**src/rtl/play_cmd_ctrl.sv**
```systemverilog
// Player command controller: debounced command codes drive
// track select, play/pause state and saturating volume.
module play_cmd_ctrl #(
  parameter int CMD_W    = 4,
  parameter int N_SONG   = 9,
  parameter int VOL_W    = 4,
  parameter int VOL_MAX  = 15,
  parameter int VOL_INIT = 8,
  parameter int HOLD_CYC = 4,
  localparam int IDX_W   = $clog2(N_SONG + 1)
) (
  input  logic              clk,
  input  logic              rst,
  input  logic              cmd_valid,
  input  logic [CMD_W-1:0]  cmd,
  output logic [N_SONG-1:0] song_onehot,
  output logic [IDX_W-1:0]  song_idx,
  output logic              playing,
  output logic [VOL_W-1:0]  vol,
  output logic              song_start,
  output logic              cmd_ack,
  output logic              cmd_err
);

  typedef enum logic [1:0] {
    S_IDLE,
    S_PLAY,
    S_PAUSE
  } state_e;

  localparam logic [3:0] HOLD = 4'(HOLD_CYC);

  localparam logic [CMD_W-1:0] C_NS  = CMD_W'(N_SONG);
  localparam logic [CMD_W-1:0] C_RES = CMD_W'(N_SONG + 1);
  localparam logic [CMD_W-1:0] C_PAU = CMD_W'(N_SONG + 2);
  localparam logic [CMD_W-1:0] C_VUP = CMD_W'(N_SONG + 3);
  localparam logic [CMD_W-1:0] C_VDN = CMD_W'(N_SONG + 4);
  localparam logic [CMD_W-1:0] C_NXT = CMD_W'(N_SONG + 5);
  localparam logic [CMD_W-1:0] C_PRV = CMD_W'(N_SONG + 6);

  localparam logic [IDX_W-1:0] I_NS  = IDX_W'(N_SONG);
  localparam logic [IDX_W-1:0] I_ONE = IDX_W'(1);
  localparam logic [VOL_W-1:0] V_MAX = VOL_W'(VOL_MAX);
  localparam logic [VOL_W-1:0] V_INI = VOL_W'(VOL_INIT);

  state_e             state_q, state_d;
  logic [IDX_W-1:0]   idx_q, idx_d;
  logic [N_SONG-1:0]  oh_q, oh_d;
  logic [VOL_W-1:0]   vol_q, vol_d;
  logic               play_q, play_d;
  logic               start_q, start_d;
  logic               ack_q, ack_d;
  logic               err_q, err_d;

  logic [3:0]         cnt_q, cnt_d;
  logic               armed_q, armed_d;
  logic [CMD_W-1:0]   prev_q, prev_d;
  logic               live, same, arm_eff, accept;
  logic               is_sel;

  // Stability counter: run length of one nonzero code, one-shot accept.
  always_comb begin
    cnt_d   = '0;
    prev_d  = '0;
    arm_eff = 1'b1;
    live    = cmd_valid && (cmd != '0);
    same    = live && (cmd == prev_q) && (cnt_q != '0);
    if (live) begin
      prev_d = cmd;
      if (same) begin
        arm_eff = armed_q;
        cnt_d   = (cnt_q == HOLD) ? cnt_q : cnt_q + 4'd1;
      end else begin
        cnt_d = 4'd1;
      end
    end
    accept  = arm_eff && (cnt_d == HOLD);
    armed_d = arm_eff && !accept;
  end

  // Stability registers.
  always_ff @(posedge clk) begin
    if (rst) begin
      cnt_q   <= '0;
      armed_q <= 1'b1;
      prev_q  <= '0;
    end else begin
      cnt_q   <= cnt_d;
      armed_q <= armed_d;
      prev_q  <= prev_d;
    end
  end

  // Next state, track, volume and pulses for an accepted command.
  always_comb begin
    state_d = state_q;
    idx_d   = idx_q;
    vol_d   = vol_q;
    start_d = 1'b0;
    ack_d   = 1'b0;
    err_d   = 1'b0;
    is_sel  = (cmd != '0) && (cmd <= C_NS);
    if (accept) begin
      ack_d = 1'b1;
      unique case (1'b1)
        is_sel: begin
          idx_d   = IDX_W'(cmd);
          state_d = S_PLAY;
          start_d = 1'b1;
        end
        cmd == C_RES: begin
          if (state_q == S_PAUSE) state_d = S_PLAY;
        end
        cmd == C_PAU: begin
          if (state_q == S_PLAY) state_d = S_PAUSE;
        end
        cmd == C_VUP: begin
          if (vol_q != V_MAX) vol_d = vol_q + 1'b1;
        end
        cmd == C_VDN: begin
          if (vol_q != '0) vol_d = vol_q - 1'b1;
        end
        cmd == C_NXT: begin
          idx_d   = (idx_q == I_NS) ? I_ONE : idx_q + 1'b1;
          state_d = S_PLAY;
          start_d = 1'b1;
        end
        cmd == C_PRV: begin
          idx_d   = (idx_q <= I_ONE) ? I_NS : idx_q - 1'b1;
          state_d = S_PLAY;
          start_d = 1'b1;
        end
        default: begin
          ack_d = 1'b0;
          err_d = 1'b1;
        end
      endcase
    end
    oh_d = '0;
    for (int i = 0; i < N_SONG; i++) begin
      oh_d[i] = (idx_d == IDX_W'(i + 1));
    end
    play_d = (state_d == S_PLAY);
  end

  // State and registered outputs.
  always_ff @(posedge clk) begin
    if (rst) begin
      state_q <= S_IDLE;
      idx_q   <= '0;
      oh_q    <= '0;
      vol_q   <= V_INI;
      play_q  <= 1'b0;
      start_q <= 1'b0;
      ack_q   <= 1'b0;
      err_q   <= 1'b0;
    end else begin
      state_q <= state_d;
      idx_q   <= idx_d;
      oh_q    <= oh_d;
      vol_q   <= vol_d;
      play_q  <= play_d;
      start_q <= start_d;
      ack_q   <= ack_d;
      err_q   <= err_d;
    end
  end

  assign song_onehot = oh_q;
  assign song_idx    = idx_q;
  assign playing     = play_q;
  assign vol         = vol_q;
  assign song_start  = start_q;
  assign cmd_ack     = ack_q;
  assign cmd_err     = err_q;

endmodule
```
**config.mk**
```make
export PLATFORM = asap7
export DESIGN_NAME = play_cmd_ctrl
export DESIGN_NICKNAME = d
export VERILOG_FILES = /design/src/rtl/play_cmd_ctrl.sv
export SDC_FILE = /design/constraint.sdc
export NUM_CORES = 1
export LEC_CHECK = 0
export ABC_AREA = 1
export ABC_CLOCK_PERIOD_IN_PS = 888
export BUFFER_PORTS_ARGS = -buffer_cell BUFx2_ASAP7_75t_R
export CAP_MARGIN = 20
export CORE_MARGIN = 1
export CORE_UTILIZATION = 50
export CORNER = WC
export CTS_CLUSTER_SIZE = 28
export DETAILED_ROUTE_END_ITERATION = 16
export PLACE_DENSITY = 0.76
export SLEW_MARGIN = 40
export SYNTH_ARGS = -nofsm -noshare
export SYNTH_HDL_FRONTEND = slang
export SYNTH_SLANG_ARGS = --single-unit
```
**constraint.sdc**
```tcl
# times in ps, capacitances in fF
create_clock -name clk -period 888 [get_ports clk]
set_clock_uncertainty 10 [all_clocks]
set_input_delay 88.8 -clock clk [delete_from_list [all_inputs] [get_ports clk]]
set_output_delay 88.8 -clock clk [all_outputs]
set_load 2 [all_outputs]
```
# Yosys cells after proc, flatten, opt, wreduce, memory -nomap -nowiden
# Index checks and enable logic that the tools add are counted.
[classes]
addsub = 5
magnitude_cmp = 2
n_eq_ne = 25
n_mux = 19
bitwise = 2
reduce_logical = 16
[op_table]
columns = ["cell", "n"]
rows = [
  ["$eq 4x4->1 const B", 9],
  ["$mux 4", 8],
  ["$eq 4x3->1 const B", 6],
  ["$add 4x1->4 const B", 3],
  ["$pmux 4 s3", 1],
  ["$reduce_bool 4->1", 3],
  ["$eq 4x2->1 const B", 2],
  ["$pmux 4 s2", 1],
  ["$sub 4x1->4 const B", 2],
  ["$reduce_or 7->1", 1],
  ["$logic_and 1x1->1", 6],
  ["$mux 2", 3],
  ["$pmux 2 s3", 1],
  ["$mux 1", 5],
  ["$eq 2x1->1 const B", 2],
  ["$eq 4x1->1 const B", 1],
  ["$eq 4x4->1", 1],
  ["$le 4x1->1 const B", 1],
  ["$le 4x4->1 const B", 1],
  ["$ne 2x1->1 const B", 2],
  ["$ne 4x4->1 const B", 1],
  ["$reduce_and 4->1", 1],
  ["$reduce_or 2->1", 2],
  ["$reduce_or 3->1", 1],
  ["other kinds (4)", 5],
]
[word_totals]
regBits = 32
input_bits = 7
output_inout_bits = 21
word_cells = 80

# Depth between registers and ports, before layout
# Gate-level depths: netlist of run 1.
[logic_depth]
ltp_word = 10
mapped_depth = 13
mapped_depth_nobuf = 12

# Worst setup path before layout of run 1
# Ideal clock, no wire load.
[synth_path]
kind = "input port to flip-flop"
startpoint = "input cmd[3]"
endpoint = "register oh_q[5], in the netlist song_onehot[5]"
setup_ps = 30.0
arrival_time_ps = 480.5
required_time_ps = 848.0
path_slack_ps = 367.5
path_stages = 11
path_buffers = 1
cell_sequence = "BUFx6f > XOR2x1 > NAND2x1 > NOR2x2 > NAND3x2 > NAND2x2 > NOR2x2 > NAND2x2 > AOI21x1 > NAND2x2 > NOR2x2"
[synth_between]
elab_chain_len = 10
word_cells_on_any_way = 18
[synth_lines]
columns = ["element", "line", "rtl"]
rows = [
  ["from (decl)", "15", "input logic [CMD_W-1:0] cmd,"],
  ["$reduce_bool 4->1", "66, 102", ""],
  ["$logic_and 1x1->1", "66", "live = cmd_valid && (cmd != '0);"],
  ["$logic_and 1x1->1 (2 in a row)", "67", "same = live && (cmd == prev_q) && (cnt_q != '0);"],
  ["$mux 4", "70", "if (same) begin"],
  ["$mux 4", "68", "if (live) begin"],
  ["$eq 4x3->1", "77", "accept = arm_eff && (cnt_d == HOLD);"],
  ["$logic_and 1x1->1", "77", ""],
  ["$mux 4 *", "103", "if (accept) begin"],
  ["$eq 4x3->1 *", "141", "oh_d[i] = (idx_d == IDX_W'(i + 1));"],
  ["to (signal assigned)", "160", "oh_q <= oh_d;"],
  ["to (decl)", "48", "logic [N_SONG-1:0] oh_q, oh_d;"],
]
# Mark *: on every way between the ends. The rest lies on a longest branch, timed or not.
# A chain may end at the register's enable or synchronous reset.

# Worst setup path after layout of run 1
[layout_path]
startpoint = "register cnt_q[0]"
endpoint = "register oh_q[5], in the netlist song_onehot[5]"
[layout_between]
elab_chain_len = 8
word_cells_on_any_way = 13
[layout_lines]
columns = ["element", "line", "rtl"]
rows = [
  ["from (decl)", "55", "logic [3:0] cnt_q, cnt_d;"],
  ["from (signal assigned)", "88", "cnt_q <= cnt_d;"],
  ["$add 4x1->4 (tied with other cells)", "72", "cnt_d = (cnt_q == HOLD) ? cnt_q : cnt_q + 4'd1;"],
  ["$mux 4 or $logic_and 1x1->1 (tied branches)", "72, 67", ""],
  ["$mux 4", "70", ""],
  ["$mux 4", "68", ""],
  ["$eq 4x3->1", "77", ""],
  ["$logic_and 1x1->1 *", "77", ""],
  ["$mux 4 *", "103", ""],
  ["$eq 4x3->1 *", "141", ""],
]
# Marked as above.

==> results of run 1 <==
-- worst max-delay path, cell delays in order (launching register included) --
cell and delay (ps):
DFFHQNx1 133, INVx1 32, NAND2x1 28, OAI21x1 18, NAND2x1 27, NOR2x1 31, NAND3x2 54, NOR2x2 58
NAND2x2 31, AOI21x1 37, NAND2x2 53, NOR2x2 27
-- cell type report --
| type | count | area share (%) |
|---|---|---|
| sequential | 32 | 25.2 |
| clock buffer | 8 | 2.68 |
| multi-input combinational | 183 | 55.8 |
| tap | 58 | 4.58 |
| inverter | 51 | 6.27 |
| timing repair buffer | 27 | 5.33 |
| tie | 1 | 0.118 |
-- registers in the layout (all words and copies together) (netlist names), 2 cells and up --
name and count:
state_q 2, song_onehot 9, vol 4, cnt_q 4, prev_q 4, song_idx 4
-- per-stage QoR --
stage                     utilization [%]  setup slack, ps  total power (uW)  cell area, um2  hold slack [ps]
after global placement               56.7              319              44.4            36.0              100
after global routing                 58.3              317              72.1            37.0             53.9
final                                58.3              342              70.3            37.0             55.2
after CTS                            58.3              339              70.6            37.0             54.4
after floorplan                         -              367              43.7            33.3             95.5
after detailed placement             56.7              311              44.4            36.0              101
-- how the worst max path moves through the flow --
stage	from	cells past startpoint	endpoint
after global placement	cmd[3]	11	song_onehot[5]
after CTS	cnt_q[2]	11	song_onehot[6]
after detailed placement	cmd[3]	11	song_onehot[5]
final	cnt_q[0]	11	song_onehot[5]
after floorplan	cmd[3]	11	song_onehot[5]
after global routing	cnt_q[2]	11	song_onehot[6]
-- kinds of logic after synthesis --
family	count (synthesis)	synth area share [%]
xor gates and xnor gates	9	4.47
buffers and inverters	60	9.82
AOI/OAI and AO/OA	41	14.4
other	1	0.132
adders and majority gates	2	1.23
DFF	32	28.1
and+or+nand+nor	131	41.9
-- synthesized netlist by cell type, types with 3 or more instances --
| cell type | count | share of area [%] |
|---|---|---|
| BUFx6f | 3 | 1.3 |
| XOR2x1 | 3 | 1.6 |
| XOR2x2 | 6 | 2.9 |
| OAI21x1 | 16 | 5.6 |
| NOR3x1 | 11 | 5.3 |
| NAND2x1 | 34 | 8.9 |
| INVx2 | 4 | 0.70 |
| DFFHQNx1 | 32 | 28 |
| AND3x1 | 9 | 2.4 |
| NOR2x2 | 9 | 3.9 |
| AOI21x1 | 13 | 4.6 |
| NAND2x2 | 7 | 3.1 |
| AO21x1 | 5 | 1.3 |
| BUFx2 | 3 | 0.66 |
| INVx1 | 46 | 6.0 |
| OA21x2 | 3 | 0.92 |
| AND2x2 | 13 | 3.4 |
| NAND3x1 | 4 | 1.9 |
| NOR2x1 | 40 | 11 |
-- layout by cell type (no fill, tap or decap), drive strengths merged --
master,instances
OA21,3
DFFHQN,32
AO221,1
OR5,1
TIELO,1
AO31,1
NOR3,11
XOR2,9
AND2,13
NAND2,41
NOR2,49
OAI21,16
NAND3,6
INV,51
AOI21,13
AO21,5
BUF,35
AO32,1
OR3,1
FA,2
AOI211,1
AND3,9
-- per-layer routing --
metal | GRT usage (%) | vias to the layer above
M4 | 2.38 | 13
M3 | 13.5 | 79
M5 | 1.60 | 0
M7 | 0 | -
M6 | 0 | 0
M1 | - | 883
M2 | 14.0 | 1061
-- power by group --
part	switching (uW)	internal, uW	total [uW]
Clock	11.6	15.7	27.4
Sequential	0.294	33.5	33.9
Combinational	5.86	2.80	9.00
Total	17.8	52.1	70.3
==> impl_results.rst, run 1 <==
.. list-table::
   :header-rows: 1

   * - Metric
     - Value
   * - Sum of routed wire segments on M2
     - around 190 um
   * - Hold Path Depth
     - 2
   * - Cell row count
     - 29
   * - Post-synth design cell area
     - 33.3 um2
   * - Synthesis warning total
     - 1
   * - FFs w/ async S/R, synth
     - 0%
   * - Initial standard-cell utilization of the core
     - 52.4%
   * - Number of placed instances, taps included
     - 352
   * - Core Region
     - 63.4 um2
   * - Required @ worst endpoint
     - 951 ps
   * - HP Start
     - rst
   * - Critical path start-end classification
     - reg -> reg
   * - Via-per-instance ratio
     - 5.66
   * - Crit Reg-Reg Startpoint
     - cnt_q[0]
   * - Reported leakage power
     - about 0.45 uW
   * - Sum Neg Setup Slack
     - 0 ps
   * - CP Data Arrival Time
     - 609 ps
   * - Final worst path period share
     - between 60 and 70%
   * - Mapped Nets
     - 285
   * - Endpoints failing setup
     - 0
   * - DPL Wire Length
     - 415 um
   * - Slew of the pin with the lowest slew margin
     - about 150 ps
   * - CTS-repair resized insts
     - 0
   * - Final net count
     - 310
   * - Worst hold endpoint
     - cnt_q[0]
   * - Final Instance Count excl. Fillers
     - 360
   * - Reg-to-reg slack, setup
     - 342 ps
   * - Minimum period implied by the final worst setup slack
     - approximately 550 ps
   * - Proportion of layout cells with a drive suffix above 1
     - 26.8%
   * - Total routed wirelength
     - 491 um
   * - Die X
     - around 10 um
   * - Syn avg cell area
     - 0.120 um2
   * - Die footprint
     - 103 um2
   * - Path depth of the worst reg2reg path
     - 11
   * - Post-detailed-route DRC marker count
     - 0
   * - Later-pin clock latency in the skew report
     - 77 ps
   * - Worst R2R End
     - song_onehot[5]
   * - Count of mapped cells out of synthesis
     - approximately 280
   * - Number of buffers inserted by port buffering
     - 27
   * - Clk sink count
     - 32
   * - DR pass1 iterations
     - 2
   * - Crit path max fanout
     - 8
   * - Number of hold-slack violations in the final timing report
     - 0
   * - Total track usage
     - about 6.5%
   * - Maximum root-to-sink buffer count
     - 2
   * - Unique cell type count in the Yosys netlist
     - 31
   * - Worst hold-check path type
     - in -> reg
   * - Number of buffers added by the clock tree synthesis step
     - 5
   * - Power per Cell Area
     - 1900 nW/um2
   * - Max-slew violation total from the final report
     - 0
   * - Number of setup buffers added after CTS
     - 0
   * - Aggregate global routing overflow
     - 0
   * - # hold bufs at CTS
     - 0
   * - Clock transition at the registers of the reported paths
     - 49 ps
   * - Peak supply drop
     - 0.878 mV
   * - Global placer's final weighted congestion
     - approximately 0.54
   * - Synthesis-to-layout area growth
     - 11.1%
   * - Startpoint types
     - register
   * - Die Y-Extent
     - 10.2 um
   * - Sequential cell area
     - 9.33 um2
   * - Outcome
     - finished, final reports clean
   * - Length of routed M4 wiring
     - about 40 um
   * - Number of top-level pins
     - 28
   * - Top routing layer used
     - M5
   * - Number of maximum-capacitance violations
     - 0
   * - Most common flop cell mapped by yosys
     - DFFHQNx1
   * - Pin count of the biggest net entering global routing
     - 12
   * - Maximum operating frequency
     - 1.83 GHz
   * - Root cell of the clock tree
     - BUFx2
   * - Via count of the first global-routing pass
     - 2028
   * - Global-route wire length before repair
     - 852 um
   * - Count of filler cells inserted in the layout
     - 379
   * - Synthesized flop and latch total
     - 32
   * - Area taken by multi-input logic gates
     - 20.6 um2
   * - Diodes inserted
     - 0
   * - Setup repair after global routing missed its margin
     - false
   * - Register area share after synthesis
     - 28.1%
   * - H-tree levels
     - 2
   * - Total number of vias
     - 2036
   * - Endpoint class of the critical path
     - register
   * - Average detailed-routed wire length per instance
     - 1.36 um
   * - Slew HR
     - 54.1%
   * - DRC violation total after the first TritonRoute iteration
     - 6
   * - M3 WL
     - between 200 and 300 um
   * - TritonCTS clock tree
     - done
   * - Post-detailed-route count of antenna-violating nets
     - 0
No activity file was read; power rests on OpenSTA's default activity.
==> run 2: changes to the inputs <==
--- a/config.mk
+++ b/config.mk
@@ -5,8 +5,8 @@
 export SDC_FILE = /design/constraint.sdc
 export NUM_CORES = 1
 export LEC_CHECK = 0
-export ABC_AREA = 1
-export ABC_CLOCK_PERIOD_IN_PS = 888
+export ABC_AREA = 0
+export ABC_CLOCK_PERIOD_IN_PS = 490
 export BUFFER_PORTS_ARGS = -buffer_cell BUFx2_ASAP7_75t_R
 export CAP_MARGIN = 20
 export CORE_MARGIN = 1
@@ -14,7 +14,7 @@
 export CORNER = WC
 export CTS_CLUSTER_SIZE = 28
 export DETAILED_ROUTE_END_ITERATION = 16
-export PLACE_DENSITY = 0.76
+export PLACE_DENSITY = 0.8
 export SLEW_MARGIN = 40
 export SYNTH_ARGS = -nofsm -noshare
 export SYNTH_HDL_FRONTEND = slang
==> constraint.sdc (replaced) <==
# times in ps, capacitances in fF
create_clock -name clk -period 490 [get_ports clk]
set_clock_uncertainty 10 [all_clocks]
set_input_delay 49 -clock clk [delete_from_list [all_inputs] [get_ports clk]]
set_output_delay 49 -clock clk [all_outputs]
set_load 2 [all_outputs]
==> impl_results.rst, run 2 <==
.. list-table::
   :header-rows: 1

   * - Metric
     - Value
   * - DRC violation total after the first TritonRoute iteration
     - 49 (+43)
   * - Most used standard cell by instance count after synthesis
     - DFFHQNx1
   * - Pin count of the biggest net entering global routing
     - 14 (+2)
   * - Cell types with the highest counts after synthesis
     - 32 x DFFHQNx1, 31 x INVx1, 18 x AND3x1
   * - Slew HR
     - 70.7% (+17 points)
   * - DPL Wire Length
     - 336 um (-19%)
   * - Total routed wirelength
     - 440 um (-10%)
   * - Syn avg cell area
     - 0.126 um2 (+4.8%)
   * - Synthesis warning total
     - 1 (unchanged)
   * - Number of buffers inserted by port buffering
     - 27 (unchanged)
   * - Post-synth design cell area
     - 26.3 um2 (-21%)
   * - Aggregate global routing overflow
     - 0 (unchanged)
   * - Most common library cell in the layout ignoring fill and taps
     - BUFx2
   * - Setup WS pre-CTS
     - -12.0 ps (-323 ps)
   * - Cell row count
     - 26 (-10%)
   * - Dominant cells by area after synthesis
     - DFFHQNx1 36%, AND3x1 6.0%, INVx1 5.2%
   * - Critical path buffer and inverter count
     - 2 (+1)
   * - Count of mapped cells out of synthesis
     - 208 (-25%)
   * - Reported leakage power
     - 0.421 uW (-6.1%)
   * - Via count of the first global-routing pass
     - 1718 (-15%)
   * - Core Region
     - 50.4 um2 (-21%)
   * - Critical Path Stages
     - 8 (-3)
   * - Clk sink count
     - 32 (unchanged)
   * - CP dominant cell by count
     - AND4x1
   * - Most used cells in the layout excluding fill and tap cells
     - 57 x BUFx2, 32 x DFFHQNx1, 30 x INVx1, 18 x AND3x1
   * - Die X
     - 9.25 um (-9.0%)
   * - Power per Cell Area
     - 3360 nW/um2 (+77%)
   * - Number of buffers added by the clock tree synthesis step
     - 5 (unchanged)
   * - Synthesized flop and latch total
     - 32 (unchanged)
   * - Required @ worst endpoint
     - 532 ps (-419 ps)
   * - Unique cell type count in the Yosys netlist
     - 40 (+29%)
   * - Via-per-instance ratio
     - 6.08 (+7.5%)
   * - Minimum period implied by the final worst setup slack
     - 476 ps (-69.2 ps)
   * - Die footprint
     - 85.5 um2 (-17%)
   * - Synthesis-to-layout area growth
     - 19.5%
   * - Clock transition at the registers of the reported paths
     - 45 ps (-4 ps)
   * - Number of hold-slack violations in the final timing report
     - 0 (unchanged)
   * - CP Data Arrival Time
     - 519 ps (-90 ps)
   * - Die Y-Extent
     - 9.25 um (-9.0%)
   * - Hold Path Depth
     - 3 (+1)
   * - Endpoint class of the critical path
     - register
   * - Startpoint types
     - register
   * - Slew of the pin with the lowest slew margin
     - 93.7 ps (-53.1 ps)
   * - DR pass1 iterations
     - 4 (+2)
   * - Register area share after synthesis
     - 35.5% (+7.5 points)
   * - Average detailed-routed wire length per instance
     - 1.42 um (+4.4%)
   * - Worst hold margin
     - 16.2 ps (-39.0 ps)
   * - Final net count
     - 266 (-14%)
   * - Peak supply drop
     - 1.13 mV (+29%)
   * - Area share of the leading cell type in the synthesized netlist
     - 35.5% (+7.5 points)
   * - Global placer's final weighted congestion
     - 0.530 (-2.2%)
   * - Final worst path period share
     - 97.2% (+36 points)
   * - Setup slack of the critical path after layout
     - 13.6 ps (-329 ps)
   * - Worst hold-check path type
     - in -> reg
   * - Crit path max fanout
     - 6 (-2)
   * - TritonCTS clock tree
     - done
   * - Most common flop cell mapped by yosys
     - DFFHQNx1
   * - FFs w/ async S/R, synth
     - 0% (unchanged)
   * - Outcome
     - finished, final reports clean
   * - Maximum operating frequency
     - 2.10 GHz (+15%)
   * - Root cell of the clock tree
     - BUFx2
   * - H-tree levels
     - 2 (unchanged)
   * - Total track usage
     - 6.53% (+0.027 points)
   * - Post-detailed-route count of antenna-violating nets
     - 0 (unchanged)
   * - Post-synth top area cell
     - DFFHQNx1
   * - Proportion of layout cells with a drive suffix above 1
     - 39.7% (+13 points)
   * - Later-pin clock latency in the skew report
     - 74 ps (-2 ps)
   * - Count of filler cells inserted in the layout
     - 271 (-28%)
   * - Max FFs per register
     - 9 (unchanged)
   * - Total number of vias
     - 1879 (-7.7%)
   * - Slowest stage cell on the critical path
     - DFFHQNx1
   * - CP peak stage delay
     - 111 ps (-23 ps)
   * - Path depth of the worst reg2reg path
     - 8 (-3)
   * - Post-detailed-route DRC marker count
     - 0 (unchanged)
   * - CP top delay family
     - simple AND/OR/NAND/NOR gates
   * - Setup repair after global routing missed its margin
     - false
   * - Initial standard-cell utilization of the core
     - 52.1% (-0.35 points)
   * - Max-slew violation total from the final report
     - 0 (unchanged)
   * - Maximum root-to-sink buffer count
     - 2 (unchanged)
   * - Diodes inserted
     - 0 (unchanged)
   * - Critical path start-end classification
     - reg -> reg
   * - Mapped Nets
     - 217 (-24%)
   * - Global-route wire length before repair
     - 722 um (-15%)
   * - Cell Chain, Critical Path
     - OR3x2 -> AND4x1 -> AND5x2 -> BUFx3 -> OAI21x1 -> OA21x2 -> INVx2 -> AND4x1
   * - Number of top-level pins
     - 28 (unchanged)
   * - Number of maximum-capacitance violations
     - 0 (unchanged)
   * - Endpoints failing setup
     - 0 (unchanged)
==> run 2: through the flow <==
| stage | cell area [um2] | utilization (%) | total power [uW] | instances | TNS [ps] |
|---|---|---|---|---|---|
| after floorplan | 26.3 | - | 71.8 | 208 | 0 |
| after global placement | 29.7 | 59.0 | 74.5 | 289 | -2.56 |
| after detailed placement | 29.7 | 59.0 | 74.5 | 289 | -73.7 |
| after CTS | 31.0 | 61.6 | 106 | 305 | 0 |
| after global routing | 31.4 | 62.3 | 109 | 309 | 0 |
| final | 31.4 | 62.3 | 106 | 309 | 0 |
==> run 2: cell families after synthesis <==
logic type | share of synthesized area [%]
AOI/OAI and AO/OA | 18.0
xor gates and xnor gates | 6.33
adders and majority gates | 2.05
buffers and inverters | 10.9
DFF | 35.5
other | 0.167
and+or+nand+nor | 27.0
==> run 2: what timing repair did <==
action / CTS / global route
cloned: 0 / 1
resized for setup: 2 / 0
pin swaps: 1 / 3
hold buffers: 5 / 0
endpoints found under the setup margin: 7 / 9
hold endpoints to repair: 8 / 0
setup buffers: 4 / 3
==> run 2: final timing paths <==
kind,end,start,slack [ps]
min,state_q[1],rst,16
min reg2reg,armed_q,armed_q,68
max reg2reg,song_onehot[4],cnt_q[0],14
max,song_onehot[4],cnt_q[0],14
==> run 2: cell type report <==
cell class / instances / area, um2 / share of cell area (%)
clock buffers: 7 / 0.598 / 1.90
well taps: 52 / 1.52 / 4.83
repair buffers: 57 / 4.29 / 13.7
tie cells: 1 / 0.0437 / 0.139
flip-flops and latches: 32 / 9.33 / 29.7
inverters: 33 / 1.49 / 4.74
multi-input cells: 127 / 14.1 / 45.0
==> run 2: layer usage <==
layer	routed length [um]	global-route usage, %
M2	167	13.8
M3	222	13.0
M4	29	2.08
M5	20	3.06
M6	0	0
M7	0	0
==> run 2: report_power, final <==
part           internal [uW]  switching (uW)  total, uW
registers               60.8           0.397       61.3
logic                   5.04            5.98       11.3
clock network           13.9            19.0       32.9
total                   79.7            25.4        106
==> run 2: worst register-to-register path: stages, from the launching register on <==
cell	delay [ps]
DFFHQNx1	111
OR3x2	42
AND4x1	54
AND5x2	72
BUFx3	38
OAI21x1	17
OA21x2	40
INVx2	25
AND4x1	47
==> run 3: changes to the inputs <==
--- a/config.mk
+++ b/config.mk
@@ -12,6 +12,7 @@
 export CORE_MARGIN = 1
 export CORE_UTILIZATION = 50
 export CORNER = WC
+export CTS_BUF_LIST = BUFx8_ASAP7_75t_R
 export CTS_CLUSTER_SIZE = 28
 export DETAILED_ROUTE_END_ITERATION = 16
 export PLACE_DENSITY = 0.8
==> impl_results.rst, run 3 (same netlist as run 2, synthesis figures left out) <==
.. list-table::
   :header-rows: 1

   * - Metric
     - Value
   * - # hold bufs at CTS
     - 0 (-5)
   * - Number of maximum-capacitance violations
     - 0 (unchanged)
   * - Total routed wirelength
     - 437 um (-0.68%)
   * - Sum of routed wire segments on M2
     - 172 um (+3.0%)
   * - Most common library cell in the layout ignoring fill and taps
     - BUFx2
   * - Global-route wire length before repair
     - 715 um (-0.97%)
   * - Number of buffers inserted by port buffering
     - 27 (unchanged)
   * - Via count of the first global-routing pass
     - 1689 (-1.7%)
   * - Reported leakage power
     - 0.424 uW (+0.66%)
   * - M3 WL
     - 216 um (-2.7%)
   * - Fin util
     - 62.3% (+0.087 points)
   * - Length of routed M4 wiring
     - 30 um (+3.4%)
   * - Endpoint class of the critical path
     - register
   * - Slew HR
     - 70.6% (-0.090 points)
   * - Slew of the pin with the lowest slew margin
     - 94.0 ps (+0.289 ps)
   * - Crit path max fanout
     - 5 (-1)
   * - Minimum period implied by the final worst setup slack
     - 476 ps (-0.0916 ps)
   * - Die Y-Extent
     - 9.25 um (unchanged)
   * - Total number of vias
     - 1831 (-2.6%)
   * - Cell row count
     - 26 (unchanged)
   * - Total chip power
     - 130 uW (+23%)
   * - Number of buffers added by the clock tree synthesis step
     - 5 (unchanged)
   * - Aggregate global routing overflow
     - 0 (unchanged)
   * - Startpoint types
     - register
   * - Die X
     - 9.25 um (unchanged)
   * - Clock transition at the registers of the reported paths
     - 21 ps (-24 ps)
   * - Path depth of the worst reg2reg path
     - 8 (unchanged)
   * - Max-slew violation total from the final report
     - 0 (unchanged)
   * - Post-detailed-route DRC marker count
     - 0 (unchanged)
   * - DRC violation total after the first TritonRoute iteration
     - 42 (-14%)
   * - Final net count
     - 258 (-3.0%)
   * - Later-pin clock latency in the skew report
     - 66 ps (-9 ps)
   * - Required @ worst endpoint
     - 527 ps (-5 ps)
   * - TritonCTS clock tree
     - done
   * - Endpoints failing setup
     - 0 (unchanged)
   * - Maximum operating frequency
     - 2.10 GHz (about the same)
   * - Peak supply drop
     - 1.49 mV (+31%)
   * - Worst hold margin
     - 7.78 ps (-8.45 ps)
   * - Initial standard-cell utilization of the core
     - 52.1% (unchanged)
   * - Final worst path period share
     - 97.2% (about the same)
   * - Most used cells in the layout excluding fill and tap cells
     - 44 x BUFx2, 32 x DFFHQNx1, 30 x INVx1, 18 x AND3x1
   * - CP Data Arrival Time
     - 513 ps (-5 ps)
   * - Top routing layer used
     - M5
   * - Count of filler cells inserted in the layout
     - 271 (unchanged)
   * - Critical path start-end classification
     - reg -> reg
   * - Average detailed-routed wire length per instance
     - 1.45 um (+2.0%)
   * - Proportion of layout cells with a drive suffix above 1
     - 37.8% (-1.9 points)
   * - Number of top-level pins
     - 28 (unchanged)
   * - Setup repair after global routing missed its margin
     - false
   * - Power per Cell Area
     - 4140 nW/um2 (+23%)
   * - DPL Wire Length
     - 336 um (unchanged)
   * - Max FFs per register
     - 9 (unchanged)
   * - Maximum root-to-sink buffer count
     - 2 (unchanged)
   * - Number of hold-slack violations in the final timing report
     - 0 (unchanged)
   * - Hold Path Depth
     - 2 (-1)
   * - Root cell of the clock tree
     - BUFx8
   * - Pin count of the biggest net entering global routing
     - 14 (unchanged)
   * - Diodes inserted
     - 0 (unchanged)
   * - Via-per-instance ratio
     - 6.08 (about the same)
   * - Worst hold-check path type
     - in -> reg
   * - Global placer's final weighted congestion
     - 0.530 (unchanged)
   * - Total track usage
     - 6.44% (-0.092 points)
   * - Die footprint
     - 85.5 um2 (unchanged)
   * - Clk sink count
     - 32 (unchanged)
   * - H-tree levels
     - 2 (unchanged)
   * - Outcome
     - finished, final reports clean
   * - DR pass1 iterations
     - 4 (unchanged)
   * - Core Region
     - 50.4 um2 (unchanged)
   * - Post-detailed-route count of antenna-violating nets
     - 0 (unchanged)
   * - Synthesis-to-layout area growth
     - 19.7%
==> run 3: changes by cell type in the layout (fill, tap and decap cells not counted), sizes merged <==
cell,delta
BUF,-8
==> run 3: cell type report <==
cell class | count | area (um2) | area share [%]
tie | 1 | 0.0437 | 0.139
tap | 52 | 1.52 | 4.82
multi-input combinational | 127 | 14.1 | 44.9
sequential | 32 | 9.33 | 29.7
timing repair buffer | 49 | 3.70 | 11.8
inverter | 33 | 1.49 | 4.73
clock buffer | 7 | 1.22 | 3.90
==> run 3: path summary, 6_finish.rpt <==
| check | start | end | slack, ps |
|---|---|---|---|
| max | cnt_q[0] | song_onehot[1] | 14 |
| min | cmd[3] | prev_q[3] | 8 |
| max reg2reg | cnt_q[0] | song_onehot[1] | 14 |
| min reg2reg | armed_q | armed_q | 69 |
==> run 3: what timing repair did <==
item,in CTS,in global routing
gates resized for setup,1,1
pin swaps,0,1
setup buffers,3,1
endpoints found under the setup margin,7,9
gates cloned,0,1
==> run 3: per-layer routing <==
metal	vias to the layer above	global-route usage (%)
M7	-	0
M4	24	1.98
M3	75	12.7
M5	0	2.81
M1	765	-
M2	967	13.9
M6	0	0
==> run 3: critical path, stage by stage (launching register included) <==
cell and delay [ps]:
DFFHQNx1 103, OR3x2 43, AND4x1 53, AND5x2 73, BUFx3 38, OAI21x1 22
AOI21x1 32, AND2x2 42, AND3x2 41
==> run 3: per-stage QoR <==
| stage | setup WS, ps | cells | setup TNS [ps] | area (um2) |
|---|---|---|---|---|
| floorplan | 9.14 | 208 | 0 | 26.3 |
| CTS | 3.18 | 299 | 0 | 31.2 |
| finish | 13.7 | 301 | 0 | 31.4 |
| detailed placement | -12.0 | 289 | -73.7 | 29.7 |
| global placement | -1.33 | 289 | -2.56 | 29.7 |
| global route | 1.91 | 301 | 0 | 31.4 |
==> run 3: report_power, final <==
part           internal, uW  leakage, uW  total (uW)  switching, uW
logic                  4.66        0.317        10.8           5.79
clock network          37.7       0.0231        57.5           19.8
registers              61.5       0.0835        61.9          0.400
